<file path="src/rtl/ex_pkg.sv">
// Shared encodings for the execute/memory boundary: condition codes,
// branch kinds and NZCV bit positions.
package ex_pkg;

    localparam int unsigned NZCV_W = 4;
    localparam int unsigned FLAG_N = 3;
    localparam int unsigned FLAG_Z = 2;
    localparam int unsigned FLAG_C = 1;
    localparam int unsigned FLAG_V = 0;

    typedef enum logic [3:0] {
        COND_EQ = 4'h0,
        COND_NE = 4'h1,
        COND_HS = 4'h2,
        COND_LO = 4'h3,
        COND_MI = 4'h4,
        COND_PL = 4'h5,
        COND_VS = 4'h6,
        COND_VC = 4'h7,
        COND_HI = 4'h8,
        COND_LS = 4'h9,
        COND_GE = 4'hA,
        COND_LT = 4'hB,
        COND_GT = 4'hC,
        COND_LE = 4'hD,
        COND_AL = 4'hE,
        COND_NV = 4'hF
    } cond_e;

    typedef enum logic [1:0] {
        BR_NONE = 2'b00,
        BR_COND = 2'b01,
        BR_CBZ  = 2'b10,
        BR_CBNZ = 2'b11
    } br_kind_e;

endpackage

</file>
<file path="src/rtl/cond_eval.sv">
// Branch resolution: B.cond against the pre-update NZCV register,
// CBZ/CBNZ against the instruction's own ALU zero flag.
module cond_eval
    import ex_pkg::*;
(
    input  logic [NZCV_W-1:0] flags,
    input  logic [3:0]        cond,
    input  logic [1:0]        br_kind,
    input  logic              alu_zero,
    output logic              taken
);

    logic n, z, c, v;
    logic cond_true;

    always_comb begin
        n         = flags[FLAG_N];
        z         = flags[FLAG_Z];
        c         = flags[FLAG_C];
        v         = flags[FLAG_V];
        cond_true = 1'b0;
        case (cond_e'(cond))
            COND_EQ: cond_true = z;
            COND_NE: cond_true = ~z;
            COND_HS: cond_true = c;
            COND_LO: cond_true = ~c;
            COND_MI: cond_true = n;
            COND_PL: cond_true = ~n;
            COND_VS: cond_true = v;
            COND_VC: cond_true = ~v;
            COND_HI: cond_true = c & ~z;
            COND_LS: cond_true = ~c | z;
            COND_GE: cond_true = (n == v);
            COND_LT: cond_true = (n != v);
            COND_GT: cond_true = ~z & (n == v);
            COND_LE: cond_true = z | (n != v);
            default: cond_true = 1'b1;
        endcase
    end

    always_comb begin
        taken = 1'b0;
        case (br_kind_e'(br_kind))
            BR_COND: taken = cond_true;
            BR_CBZ:  taken = alu_zero;
            BR_CBNZ: taken = ~alu_zero;
            default: taken = 1'b0;
        endcase
    end

endmodule

</file>
<file path="src/rtl/ex_mem_flags.sv">
// EX/MEM pipeline register with valid/ready handshake, architectural NZCV
// register and registered branch resolution.
module ex_mem_flags
    import ex_pkg::*;
#(
    parameter int unsigned WIDTH = 64,
    parameter int unsigned RW    = 5
) (
    input  logic              clk,
    input  logic              reset,
    input  logic              in_valid,
    output logic              in_ready,
    input  logic [WIDTH-1:0]  alu_result,
    input  logic              alu_negative,
    input  logic              alu_zero,
    input  logic              alu_overflow,
    input  logic              alu_carry_out,
    input  logic              set_flags,
    input  logic [WIDTH-1:0]  store_data,
    input  logic [RW-1:0]     rd,
    input  logic              reg_write,
    input  logic              mem_read,
    input  logic              mem_write,
    input  logic [1:0]        br_kind,
    input  logic [3:0]        cond,
    input  logic              flush,
    output logic              out_valid,
    input  logic              out_ready,
    output logic [WIDTH-1:0]  out_result,
    output logic [WIDTH-1:0]  out_store_data,
    output logic [RW-1:0]     out_rd,
    output logic              out_reg_write,
    output logic              out_mem_read,
    output logic              out_mem_write,
    output logic              branch_taken,
    output logic [NZCV_W-1:0] flags
);

    logic              accept_c;
    logic              taken_c;
    logic [NZCV_W-1:0] alu_nzcv_c;

    // Single-entry buffer: free when empty or draining this cycle.
    assign in_ready = ~out_valid | out_ready;
    assign accept_c = in_valid & in_ready & ~flush;

    always_comb begin
        alu_nzcv_c         = '0;
        alu_nzcv_c[FLAG_N] = alu_negative;
        alu_nzcv_c[FLAG_Z] = alu_zero;
        alu_nzcv_c[FLAG_C] = alu_carry_out;
        alu_nzcv_c[FLAG_V] = alu_overflow;
    end

    cond_eval u_cond_eval (
        .flags    (flags),
        .cond     (cond),
        .br_kind  (br_kind),
        .alu_zero (alu_zero),
        .taken    (taken_c)
    );

    always_ff @(posedge clk or posedge reset) begin
        if (reset) begin
            out_valid      <= 1'b0;
            branch_taken   <= 1'b0;
            out_result     <= '0;
            out_store_data <= '0;
            out_rd         <= '0;
            out_reg_write  <= 1'b0;
            out_mem_read   <= 1'b0;
            out_mem_write  <= 1'b0;
            flags          <= '0;
        end else if (flush) begin
            out_valid    <= 1'b0;
            branch_taken <= 1'b0;
        end else if (accept_c) begin
            out_valid      <= 1'b1;
            branch_taken   <= taken_c;
            out_result     <= alu_result;
            out_store_data <= store_data;
            out_rd         <= rd;
            out_reg_write  <= reg_write;
            out_mem_read   <= mem_read;
            out_mem_write  <= mem_write;
            if (set_flags) begin
                flags <= alu_nzcv_c;
            end
        end else if (out_ready) begin
            // Drained with nothing behind it; branch_taken must read 0 when empty.
            out_valid    <= 1'b0;
            branch_taken <= 1'b0;
        end
    end

endmodule

</file>
<file path="config.mk">
export PLATFORM = asap7
export DESIGN_NAME = ex_mem_flags
export DESIGN_NICKNAME = d
export VERILOG_FILES = /design/src/rtl/ex_pkg.sv /design/src/rtl/cond_eval.sv /design/src/rtl/ex_mem_flags.sv
export SDC_FILE = /design/constraint.sdc
export NUM_CORES = 1
export LEC_CHECK = 0
export BUFFER_PORTS_ARGS = -buffer_cell BUFx4_ASAP7_75t_R
export CAP_MARGIN = 20
export CORE_MARGIN = 1
export CORE_UTILIZATION = 50
export CORNER = WC
export CTS_CLUSTER_SIZE = 10
export DETAILED_ROUTE_END_ITERATION = 16
export PLACE_DENSITY = 0.83
export SETUP_SLACK_MARGIN = 40.0
export SYNTH_ARGS = -nofsm -noshare
export SYNTH_HDL_FRONTEND = slang
export SYNTH_SLANG_ARGS = --single-unit
</file>
<file path="constraint.sdc">
# times in ps, capacitances in fF
create_clock -name clk -period 755 [get_ports clk]
set_input_delay 0 -clock clk [delete_from_list [all_inputs] [get_ports clk]]
set_output_delay 0 -clock clk [all_outputs]
set_load 2 [all_outputs]
</file>
==> results.md, run 1 <==
* Status: finished, final reports clean
* Kind of critical path: reg -> reg
* Crit Path Max Fanout at 53
* GP Congestion at 0.560
* RSZ-0062 raised after global routing: no
* Psw at around 170 uW
* I/O pin count at just under 300
* PD cells at between 3000 and 4000 nW/um^2
* Fmax at about 1.8 GHz
* Internal power at a little under 400 uW
* Slew headroom at 0.212
* Post-CTS setup buffer count at 0
* Post-Syn Area per Cell at ~0.15 sq um
* Top post-synthesis cells by area: DFFASRHQNx1, OA21x2, OR2x2
* Die height at ~16 um
* Distinct cells, synth at 20
* Share of layout cells above drive strength 1 at 0.700
* Hold/Removal Path Class: in -> reg
* CTS root buffer: BUFx4
* WL M4 at around 540 um
* Gr usage total at 0.135
* DRT iter0 DRCs at about 210
* CTS H-tree lvls at 4
* DRT antenna net count at 0
* Core area at approximately 180 sq um
* Site Rows at 50
* # DRC at 0
* Crit. End Element: flop
* Final period util at 0.726
* Final wirelength at 3620 um
* Clk slew on worst S/H paths at roughly 25 ps
* First-pass GRT wire length at between 4000 and 5000 um
* Via count at 10.1k
* M2 wire length at 924 um
* Setup crit start kind: flop
* Post-DR wirelength/cell at between 2 and 2.5 um
* Area growth syn-to-layout at 81.0%
* Syn Std Cell Area at between 90 and 100 sq um
* Post-Syn Instances at roughly 640
* Overflow after GRT at 0
* Critical path's top delay family: simple AND/OR/NAND/NOR gates
* CP Cell Sequence: NOR2x1 > INVx1 > AND3x1 > BUFx5 > OA21x2
* Max-Cap Viols at 0
* Skew final at approximately 8.2 ps
* Final Critical Period at between 500 and 600 ps
* Largest net degree at the start of global routing at between 80 and 90
* P_leak at 1.90 uW
* CTS tree: built
* Commonest cells post-synth: INVx1, OA21x2, DFFASRHQNx1, OR2x2, BUFx2
* Clock Sinks at about 140
* Switching Fraction at 0.305
* PortBufs at slightly below 300
* Gate power share at 0.355
* Starting Density at 0.507
* Final Max Tran Viols at 0
* Fillers at between 400 and 500
* Synth warnings at 1
* Final setup TNS at 0 ps
* Final Hold Fails at 0
* Die width at 15.6 um
* M3 routed WL at between 1500 and 2000 um
* Register area share after synthesis at 0.580
* DP Wirelength at ~1600 um
* Tightest Pin Transition at ~250 ps
* Tot Pwr at 572 uW
* CTS max path bufs at 2
* Crit path DAT at approximately 640 ps
* Prevailing post-synth register cell: DFFASRHQNx1
* Vias in the first global route at 8320
* Slowest-stage cell, CP: AND3x1
* Avg Vias per Cell at ~6.2
* Area leader, netlist: DFFASRHQNx1
* Reg area at 53.8 sq um
* Fin nets at around 1.7k
* Post-synth top area share at 0.580
* Peak VDD IR at 0.00197 V
* Top-count cell post-synth: INVx1
* FFs w/ async S/R, synth at 1.00
* Area of the multi-input gates at between 20 and 30 sq um
* Worst path required time at ~850 ps
* Pre-antenna DRT Iters at 4
* CP max stage delay at about 140 ps
* # diodes at 0
* Final Setup Violations at 0
* #FFs+latches synth at between 100 and 150
* Clock power frac at 0.292
* CP Buf/Inv Count at 2
* Cts bufs inserted at 17
* Die area at around 240 sq um
* Clock latency on the worst-skew pair at 123 ps
* Sequential share of power at 0.353
## power groups by stage
stage / Combinational (uW) / Sequential [uW] / Clock (uW)
3_5_place_dp: 163 / 203 / 0
6_report: 203 / 202 / 167
3_3_place_gp: 162 / 203 / 0
5_1_grt: 209 / 203 / 172
4_1_cts: 180 / 200 / 165
2_1_floorplan: 90.4 / 203 / 0
## flip-flops by register name (all words and copies together) (netlist names)
register        count
out_result         64
out_store_data     64
out_rd              5
flags               4
branch_taken        1
out_mem_read        1
out_mem_write       1
out_reg_write       1
out_valid           1
## cell usage in the layout (no fill, tap or decap)
| cell | instances |
|---|---|
| BUFx6f | 2 |
| BUFx10 | 17 |
| NOR2x1 | 4 |
| DFFASRHQNx1 | 142 |
| INVx5 | 4 |
| XNOR2x2 | 4 |
| OR3x1 | 4 |
| AO21x2 | 1 |
| INVx6 | 1 |
| INVx1 | 149 |
| TIEHIx1 | 142 |
| INVx4 | 3 |
| OA211x2 | 1 |
| BUFx2 | 444 |
| INVx3 | 3 |
| AND4x1 | 1 |
| BUFx3 | 1 |
| NAND2x1 | 3 |
| OA21x2 | 143 |
| BUFx8 | 2 |
| CKINVDCx5p33 | 3 |
| AO22x1 | 1 |
| OR5x1 | 1 |
| OR2x2 | 136 |
| BUFx5 | 2 |
| AO21x1 | 7 |
| AND3x1 | 3 |
| AND2x2 | 2 |
| BUFx4 | 295 |
## path summary, 6_finish.rpt
kind                                                   to  cells after the start                      start  slack [ps]
hold / removal                       flags[3]$_DFFE_PP0P_                      5               alu_negative          12
setup / recovery           out_store_data[41]$_DFFE_PP0P_                      5      out_valid$_DFFE_PP0P_         207
min in group asynchronous  out_store_data[23]$_DFFE_PP0P_                      7                      reset          35
max in group asynchronous            flags[3]$_DFFE_PP0P_                      8                      reset         572
hold reg to reg                 out_result[7]$_DFFE_PP0P_                      2  out_result[7]$_DFFE_PP0P_         107
setup reg to reg           out_store_data[41]$_DFFE_PP0P_                      5      out_valid$_DFFE_PP0P_         207
## area by class of cell
| cell class | instances | share of cell area |
|---|---|---|
| Clock buffer | 19 | 0.0223 |
| Clock inverter | 13 | 0.0112 |
| Inverter | 150 | 0.0393 |
| Multi-Input combinational cell | 311 | 0.177 |
| Sequential cell | 142 | 0.320 |
| Tap cell | 100 | 0.0174 |
| Tie cell | 142 | 0.0370 |
| Timing Repair Buffer | 744 | 0.376 |
## timing repair
action	in CTS	in global routing
hold endpoints to repair	200	70
hold buffers	238	207
endpoints found under the setup margin	0	0
## tightest hold or removal path, cell delays in order
cell,delay (ps)
BUFx2,26
BUFx4,39
BUFx2,30
OA21x2,36
BUFx2,28
## stage by stage
step                setup slack (ps)  cell area (sq um)  hold WS, ps  utilization  instances
floorplan                       77.5               99.0         12.3            -        776
global placement                 255                130         49.5        0.710       1144
detailed placement               250                130         49.7        0.710       1144
CTS                              242                153        -57.3        0.836       1414
global route                     198                168         2.95        0.918       1621
finish                           207                168         12.5        0.918       1621
## cells by family after synthesis
family | after synthesis | share of synthesized area
buf+inv | 181 | 0.0996
simple gates | 154 | 0.146
compound gates | 153 | 0.168
flops | 142 | 0.580
xor+xnor | 4 | 0.00691
other cells | 1 | 0.000471
## layer usage
layer	track usage	up-vias	share of wire
M1	-	3505	-
M2	0.256	5239	0.26
M5	0.0601	0	0.065
M3	0.288	1138	0.53
M6	0	0	0
M4	0.0620	249	0.15
M7	0	-	0
No activity file was read; power rests on OpenSTA's default activity.
==> inputs of run 2 (changes only) <==
--- a/config.mk
+++ b/config.mk
@@ -5,14 +5,15 @@
 export SDC_FILE = /design/constraint.sdc
 export NUM_CORES = 1
 export LEC_CHECK = 0
+export ABC_AREA = 1
 export BUFFER_PORTS_ARGS = -buffer_cell BUFx4_ASAP7_75t_R
 export CAP_MARGIN = 20
 export CORE_MARGIN = 1
-export CORE_UTILIZATION = 50
+export CORE_UTILIZATION = 45
 export CORNER = WC
 export CTS_CLUSTER_SIZE = 10
 export DETAILED_ROUTE_END_ITERATION = 16
-export PLACE_DENSITY = 0.83
+export PLACE_DENSITY = 0.79
 export SETUP_SLACK_MARGIN = 40.0
 export SYNTH_ARGS = -nofsm -noshare
 export SYNTH_HDL_FRONTEND = slang
==> constraint.sdc (replaced) <==
# times in ps, capacitances in fF
create_clock -name clk -period 480 [get_ports clk]
set_input_delay 0 -clock clk [delete_from_list [all_inputs] [get_ports clk]]
set_output_delay 0 -clock clk [all_outputs]
set_load 2 [all_outputs]
==> run 2 against run 1 <==
Compared with the run above: the flow now finishes with violations (hold timing); final area grew 4.1%; clock-buffer cell count is the same; die area grew 11%; combinational power grew 72%; non-clock buffer count grew 97; critical path depth grew 3; largest power group unchanged; cell count grew 7.2%; routed wire length shrank 5.9%; largest cell class unchanged.
==> results.md, run 2 <==
* Status: finished, violations left
* Violations in the final reports: hold timing
* Crit path DAT at 547 ps
* Die height at approximately 16 um
* Register area share after synthesis at 0.571
* CP max stage delay at ~93 ps
* Avg Vias per Cell at 5.88
* PortBufs at 294
* FFs w/ async S/R, synth at 1.00
* First-pass GRT wire length at 3910 um
* Area growth syn-to-layout at 85.6%
* Final Critical Period at 436 ps
* Commonest non-fill, non-tap cell in the layout: BUFx2
* #FFs+latches synth at ~140
* Cts bufs inserted at 17
* DRT iter0 DRCs at 254
* Post-synth top area share at 0.571
* Skew final at 8.39 ps
* RSZ-0062 raised after global routing: no
* Commonest cells post-synth: INVx1, AO21x1, NOR2x1, DFFASRHQNx1, BUFx3
* # diodes at 0
* FF-to-FF Start: out_valid$_DFFE_PP0P_
* CTS H-tree lvls at 4
* Post-Syn Instances at between 600 and 700
* Die area at about 270 sq um
* Slew headroom at 0.436
* Site Rows at between 50 and 60
* Sequential share of power at 0.342
* Final Setup Violations at 0
* Setup crit start kind: flop
* Prevailing post-synth register cell: DFFASRHQNx1
* Area leader, netlist: DFFASRHQNx1
* Clock power frac at 0.276
* Pre-antenna DRT Iters at 4
* CTS root buffer: BUFx4
* Gate power share at 0.382
* Distinct cells, synth at 24
* Top post-synthesis cells by area: DFFASRHQNx1, AO21x1, NOR2x1
* Synth warnings at 1
* Final setup TNS at 0 ps
* Most frequent cells in the layout: BUFx2, BUFx4, INVx1, NOR2x1, AO21x1
* Worst Setup Slack post-DPL at 92.0 ps
* Clk slew on worst S/H paths at 25 ps
* Worst path required time at 591 ps
* Max-Cap Viols at 0
* DRT antenna net count at 0
* I/O pin count at between 200 and 300
* Syn Std Cell Area at ~94 sq um
* Internal power at ~610 uW
* Kind of critical path: reg -> reg
* Placed cells at ~1.2k
* Tot Pwr at roughly 900 uW
* PD cells at 5240 nW/um^2
* Starting Density at 0.457
* Top flop regs: out_result (64), out_store_data (64), out_rd (5)
* Critical path's most frequent cell: BUFx2
* CTS max path bufs at 2
* Post-DR wirelength/cell at roughly 2.0 um
* Psw at between 300 and 400 uW
* Final period util at 0.908
* Hold/Removal Path Class: in -> reg
* Crit Path Max Fanout at 16
* Share of layout cells above drive strength 1 at 0.539
* WHS at -1.17 ps
* Final Max Tran Viols at 0
* Core area at roughly 210 sq um
* Top-count cell post-synth: INVx1
* Final wirelength at 3410 um
* Tightest Pin Transition at roughly 180 ps
* Layout Cells excl Fill at approximately 1.7k
* Overflow after GRT at 0
* Clock latency on the worst-skew pair at between 100 and 150 ps
* DP Wirelength at approximately 1700 um
* Fillers at ~640
* GP Congestion at approximately 0.56
* Critical path origin: out_valid$_DFFE_PP0P_
* Gr usage total at 0.113
* CTS tree: built
* Die width at between 15 and 20 um
* Fin nets at approximately 1.8k
* Crit. End Element: flop
* Slowest-stage cell, CP: DFFASRHQNx1
* Final Hold Fails at 1
* Vias in the first global route at approximately 8k
* P_leak at around 1.9 uW
* Hold Crit Start: alu_result[2]
* # DRC at 0
* Via count at roughly 10k
* Design area at approximately 170 sq um
* CP Cell Sequence: INVx3 > NAND2x2 > AND3x1 > BUFx6f > BUFx2 > NOR2x1 > AO21x1 > BUFx2
* Clock Sinks at ~140
* Post-Syn Area per Cell at 0.145 sq um
* Largest net degree at the start of global routing at 80
* Fin worst setup slack at between 40 and 50 ps
* Peak VDD IR at between 0.002 and 0.003 V
* Placed instance area at around 130 sq um
* Switching Fraction at 0.328
* Fmax at 2.29 GHz
==> run 2: changes by cell type after synthesis, moves of 5 or more <==
cell / delta
AO21x1: +136
NAND2x1: +7
BUFx3: +16
BUFx12f: +9
OAI21x1: +5
NOR2x1: +139
OR2x2: -136
BUFx2: -18
AOI21x1: +6
BUFx4f: -7
OA21x2: -143
==> run 2: worst max-delay path: cells and delay by family (launching register included) <==
kind,cells,cell delay [ps]
AND/OR/NAND/NOR,3,113
flip-flops,1,93
AO/OA/AOI/OAI,1,41
buffers and inverters,4,176
==> run 2: final cells by class <==
class | instances | area, sq um | area share
inverter | 152 | 6.75 | 0.0386
clock buffer | 19 | 3.51 | 0.0201
tap | 106 | 3.09 | 0.0177
timing repair buffer | 841 | 70.5 | 0.403
clock inverter | 13 | 1.95 | 0.0112
sequential | 142 | 53.8 | 0.308
tie | 142 | 6.21 | 0.0355
multi-input combinational | 323 | 29.1 | 0.166
==> run 2: layer usage <==
layer / wire, um / part of all wire / GRT usage
M5: 181 / 0.053 / 0.0494
M4: 474 / 0.14 / 0.0458
M2: 935 / 0.27 / 0.230
M3: 1810 / 0.53 / 0.232
M6: 0 / 0 / 0
M7: 0 / 0 / 0
==> run 2: power groups by stage <==
stage | Clock [uW] | Sequential [uW] | Combinational, uW
after detailed placement | 0 | 314 | 251
after global routing | 262 | 315 | 362
final | 253 | 314 | 350
after CTS | 252 | 310 | 293
after global placement | 0 | 314 | 248
after floorplan | 0 | 310 | 143
==> run 2: timing repair <==
item	in CTS	in global routing
hold buffers	243	290
gates resized for setup	0	2
setup endpoints to repair	0	2
setup buffers	0	0
endpoints found under the hold margin	219	219
==> run 2: final timing paths <==
| kind | end | slack, ps | cells past startpoint |
|---|---|---|---|
| worst max-delay path | out_store_data[37]$_DFFE_PP0P_ | 44 | 8 |
| worst min-delay path | out_result[2]$_DFFE_PP0P_ | -1 | 5 |
| worst max register to register | out_store_data[37]$_DFFE_PP0P_ | 44 | 8 |
| worst min register to register | out_result[40]$_DFFE_PP0P_ | 123 | 2 |
| max in group asynchronous | out_store_data[58]$_DFFE_PP0P_ | 275 | 7 |
| min in group asynchronous | out_result[43]$_DFFE_PP0P_ | 24 | 6 |
==> run 2: kinds of logic (layout without fill, tap and decap cells) <==
family,count (synthesis),count (layout),synth area share
xor gates and xnor gates,2,2,0.00340
buffers and inverters,185,1025,0.120
other,1,142,0.000464
DFF,142,142,0.571
and+or+nand+nor,165,165,0.156
AOI/OAI and AO/OA,156,156,0.149
==> run 2: through the flow <==
| stage | hold WS, ps | util |
|---|---|---|
| CTS | -82.7 | 0.745 |
| finish | -1.17 | 0.848 |
| global route | -5.25 | 0.848 |
| detailed placement | 48.5 | 0.633 |
| global placement | 48.1 | 0.633 |
| floorplan | 10.6 | - |
==> inputs of run 3 (changes only) <==
--- a/config.mk
+++ b/config.mk
@@ -8,12 +8,14 @@
 export ABC_AREA = 1
 export BUFFER_PORTS_ARGS = -buffer_cell BUFx4_ASAP7_75t_R
 export CAP_MARGIN = 20
+export CELL_PAD_IN_SITES_DETAIL_PLACEMENT = 1
+export CELL_PAD_IN_SITES_GLOBAL_PLACEMENT = 1
 export CORE_MARGIN = 1
-export CORE_UTILIZATION = 45
+export CORE_UTILIZATION = 35
 export CORNER = WC
 export CTS_CLUSTER_SIZE = 10
 export DETAILED_ROUTE_END_ITERATION = 16
-export PLACE_DENSITY = 0.79
+export PLACE_DENSITY = 0.8
 export SETUP_SLACK_MARGIN = 40.0
 export SYNTH_ARGS = -nofsm -noshare
 export SYNTH_HDL_FRONTEND = slang
==> run 3 against run 2 <==
Compared with the run above: largest cell class unchanged; hold slack improved by 0.15 ps; non-clock buffer count increased by 6; clock power increased by 4%; largest power group unchanged; utilization decreased by 18 points; combinational power increased by 2%; via count about the same; the flow still finishes with violations (hold timing); final area increased by 0.48%; register-to-register slack got worse by 3 ps; sequential share of layout area decreased by 0.15 points.
==> results.md, run 3 (synthesis results as in run 2) <==
* Status: finished, violations left
* Violations in the final reports: hold timing
* CTS tree: built
* Fillers at around 2.2k
* Avg Vias per Cell at between 5 and 6
* Fmax at 2.28 GHz
* M3 routed WL at about 2200 um
* Critical path's top delay family: buffers and inverters
* Final Critical Period at about 440 ps
* Skew final at ~7.3 ps
* Kind of critical path: reg -> reg
* Starting Density at 0.356
* Share of layout cells above drive strength 1 at 0.540
* Cts bufs inserted at 17
* Die height at between 15 and 20 um
* Commonest non-fill, non-tap cell in the layout: BUFx2
* Crit path DAT at between 500 and 600 ps
* Crit Path Max Fanout at 20
* Psw at about 300 uW
* CP Cell Sequence: INVx3 > NAND2x2 > AND3x1 > BUFx6f > BUFx2 > NOR2x1 > AO21x1 > BUFx2
* Peak VDD IR at about 0.0026 V
* Final Setup Violations at 0
* Switching Fraction at 0.326
* P_leak at 1.91 uW
* Final Hold Fails at 1
* Setup crit start kind: flop
* Hold/Removal Path Class: in -> reg
* Gate power share at 0.381
* Clk slew on worst S/H paths at between 20 and 25 ps
* Final wirelength at between 4000 and 5000 um
* RSZ-0062 raised after global routing: no
* Final setup TNS at 0 ps
* GP Congestion at 0.539
* Most frequent cells in the layout: BUFx2, BUFx4, INVx1, NOR2x1, AO21x1
* CP Buf/Inv Count at 4
* CTS root buffer: BUFx4
* Crit. End Element: flop
* Clock power frac at 0.281
* Overflow after GRT at 0
* Die area at 339 sq um
* # DRC at 0
* Gr usage total at 0.103
* Die width at around 18 um
* PD cells at ~5300 nW/um^2
* Post-CTS setup buffer count at 0
* Critical path's most frequent cell: BUFx2
* Slowest-stage cell, CP: DFFASRHQNx1
* DP Wirelength at around 1900 um
* DRT antenna net count at 0
* CTS H-tree lvls at 4
* Vias in the first global route at 8525
* Site Rows at 60
* PortBufs at a little under 300
* WL M4 at 498 um
* Final Max Tran Viols at 0
* CP max stage delay at about 90 ps
* Pre-antenna DRT Iters at 4
* Area growth syn-to-layout at 86.5%
* Final period util at 0.914
* Internal power at around 630 uW
* Via count at just over 10k
* Clock Sinks at about 140
* Worst path required time at 591 ps
* Slew headroom at 0.568
* Fin nets at roughly 1.8k
* WHS at -1.02 ps
* # diodes at 0
* Tightest Pin Transition at ~140 ps
* Largest net degree at the start of global routing at between 70 and 80
* Post-DR wirelength/cell at roughly 2.3 um
* DRT iter0 DRCs at about 230
* I/O pin count at around 300
* First-pass GRT wire length at ~4500 um
* Clock latency on the worst-skew pair at between 100 and 150 ps
* M2 wire length at 1240 um
* Top flop regs: out_result (64), out_store_data (64), out_rd (5)
* Sequential share of power at 0.338
* CTS max path bufs at 2
* Core area at 265 sq um
* Max-Cap Viols at 0
## run 3: changes by cell type in the layout (fill, tap and decap cells not counted), sizes merged
cell	change
CKINVDC	-1
INV	-2
BUF	+7
## run 3: metrics by stage
stage	utilization	power, uW	worst slack [ps]	instance area, sq um	instances
floorplan	-	453	127	100	792
global placement	0.494	563	95.7	131	1187
detailed placement	0.494	567	89.6	131	1187
CTS	0.582	869	58.0	154	1463
global route	0.663	960	33.7	176	1756
finish	0.663	933	41.2	176	1756
## run 3: per-layer routing
metal  GRT usage  part of all wire  vias up
M1             -                 -     3750
M2         0.207              0.30     5498
M3         0.206              0.53      818
M4        0.0570              0.12      161
M5        0.0376             0.043        0
M6             0                 0        0
M7             0                 0        -
## run 3: power groups by stage
| stage | Clock [uW] | Sequential [uW] | Combinational, uW |
|---|---|---|---|
| after CTS | 262 | 310 | 297 |
| after global placement | 0 | 314 | 250 |
| final | 262 | 315 | 356 |
| after detailed placement | 0 | 314 | 253 |
| after global routing | 273 | 317 | 370 |
| after floorplan | 0 | 310 | 143 |
## run 3: what timing repair did
item,4_1_cts,5_1_grt
gates resized for setup,0,2
hold buffers,246,293
hold endpoints to repair,213,213
setup endpoints to repair,0,5
## run 3: area by class of cell
| type | instances | area (sq um) | area share |
|---|---|---|---|
| Clock buffer | 20 | 3.98 | 0.0226 |
| Clock inverter | 10 | 1.36 | 0.00771 |
| Inverter | 152 | 6.75 | 0.0384 |
| Multi-Input combinational cell | 323 | 29.1 | 0.166 |
| Sequential cell | 142 | 53.8 | 0.306 |
| Tap cell | 120 | 3.50 | 0.0199 |
| Tie cell | 142 | 6.21 | 0.0353 |
| Timing Repair Buffer | 847 | 71.1 | 0.404 |
## run 3: path summary, 6_finish.rpt
path	startpoint	end	slack, ps	cells after the start
setup / recovery	out_valid$_DFFE_PP0P_	out_result[26]$_DFFE_PP0P_	41	8
hold / removal	alu_result[4]	out_result[4]$_DFFE_PP0P_	-1	5
setup reg to reg	out_valid$_DFFE_PP0P_	out_result[26]$_DFFE_PP0P_	41	8
hold reg to reg	out_store_data[59]$_DFFE_PP0P_	out_store_data[59]$_DFFE_PP0P_	127	2
max in group asynchronous	reset	out_result[53]$_DFFE_PP0P_	332	7
min in group asynchronous	reset	out_result[30]$_DFFE_PP0P_	19	6
## run 3: worst reg2reg max path: cells and delay by family (launching register included)
kind | cells | stage delay (ps)
buffers and inverters | 4 | 179
and+or+nand+nor | 3 | 116
DFF | 1 | 92
AOI/OAI and AO/OA | 1 | 41
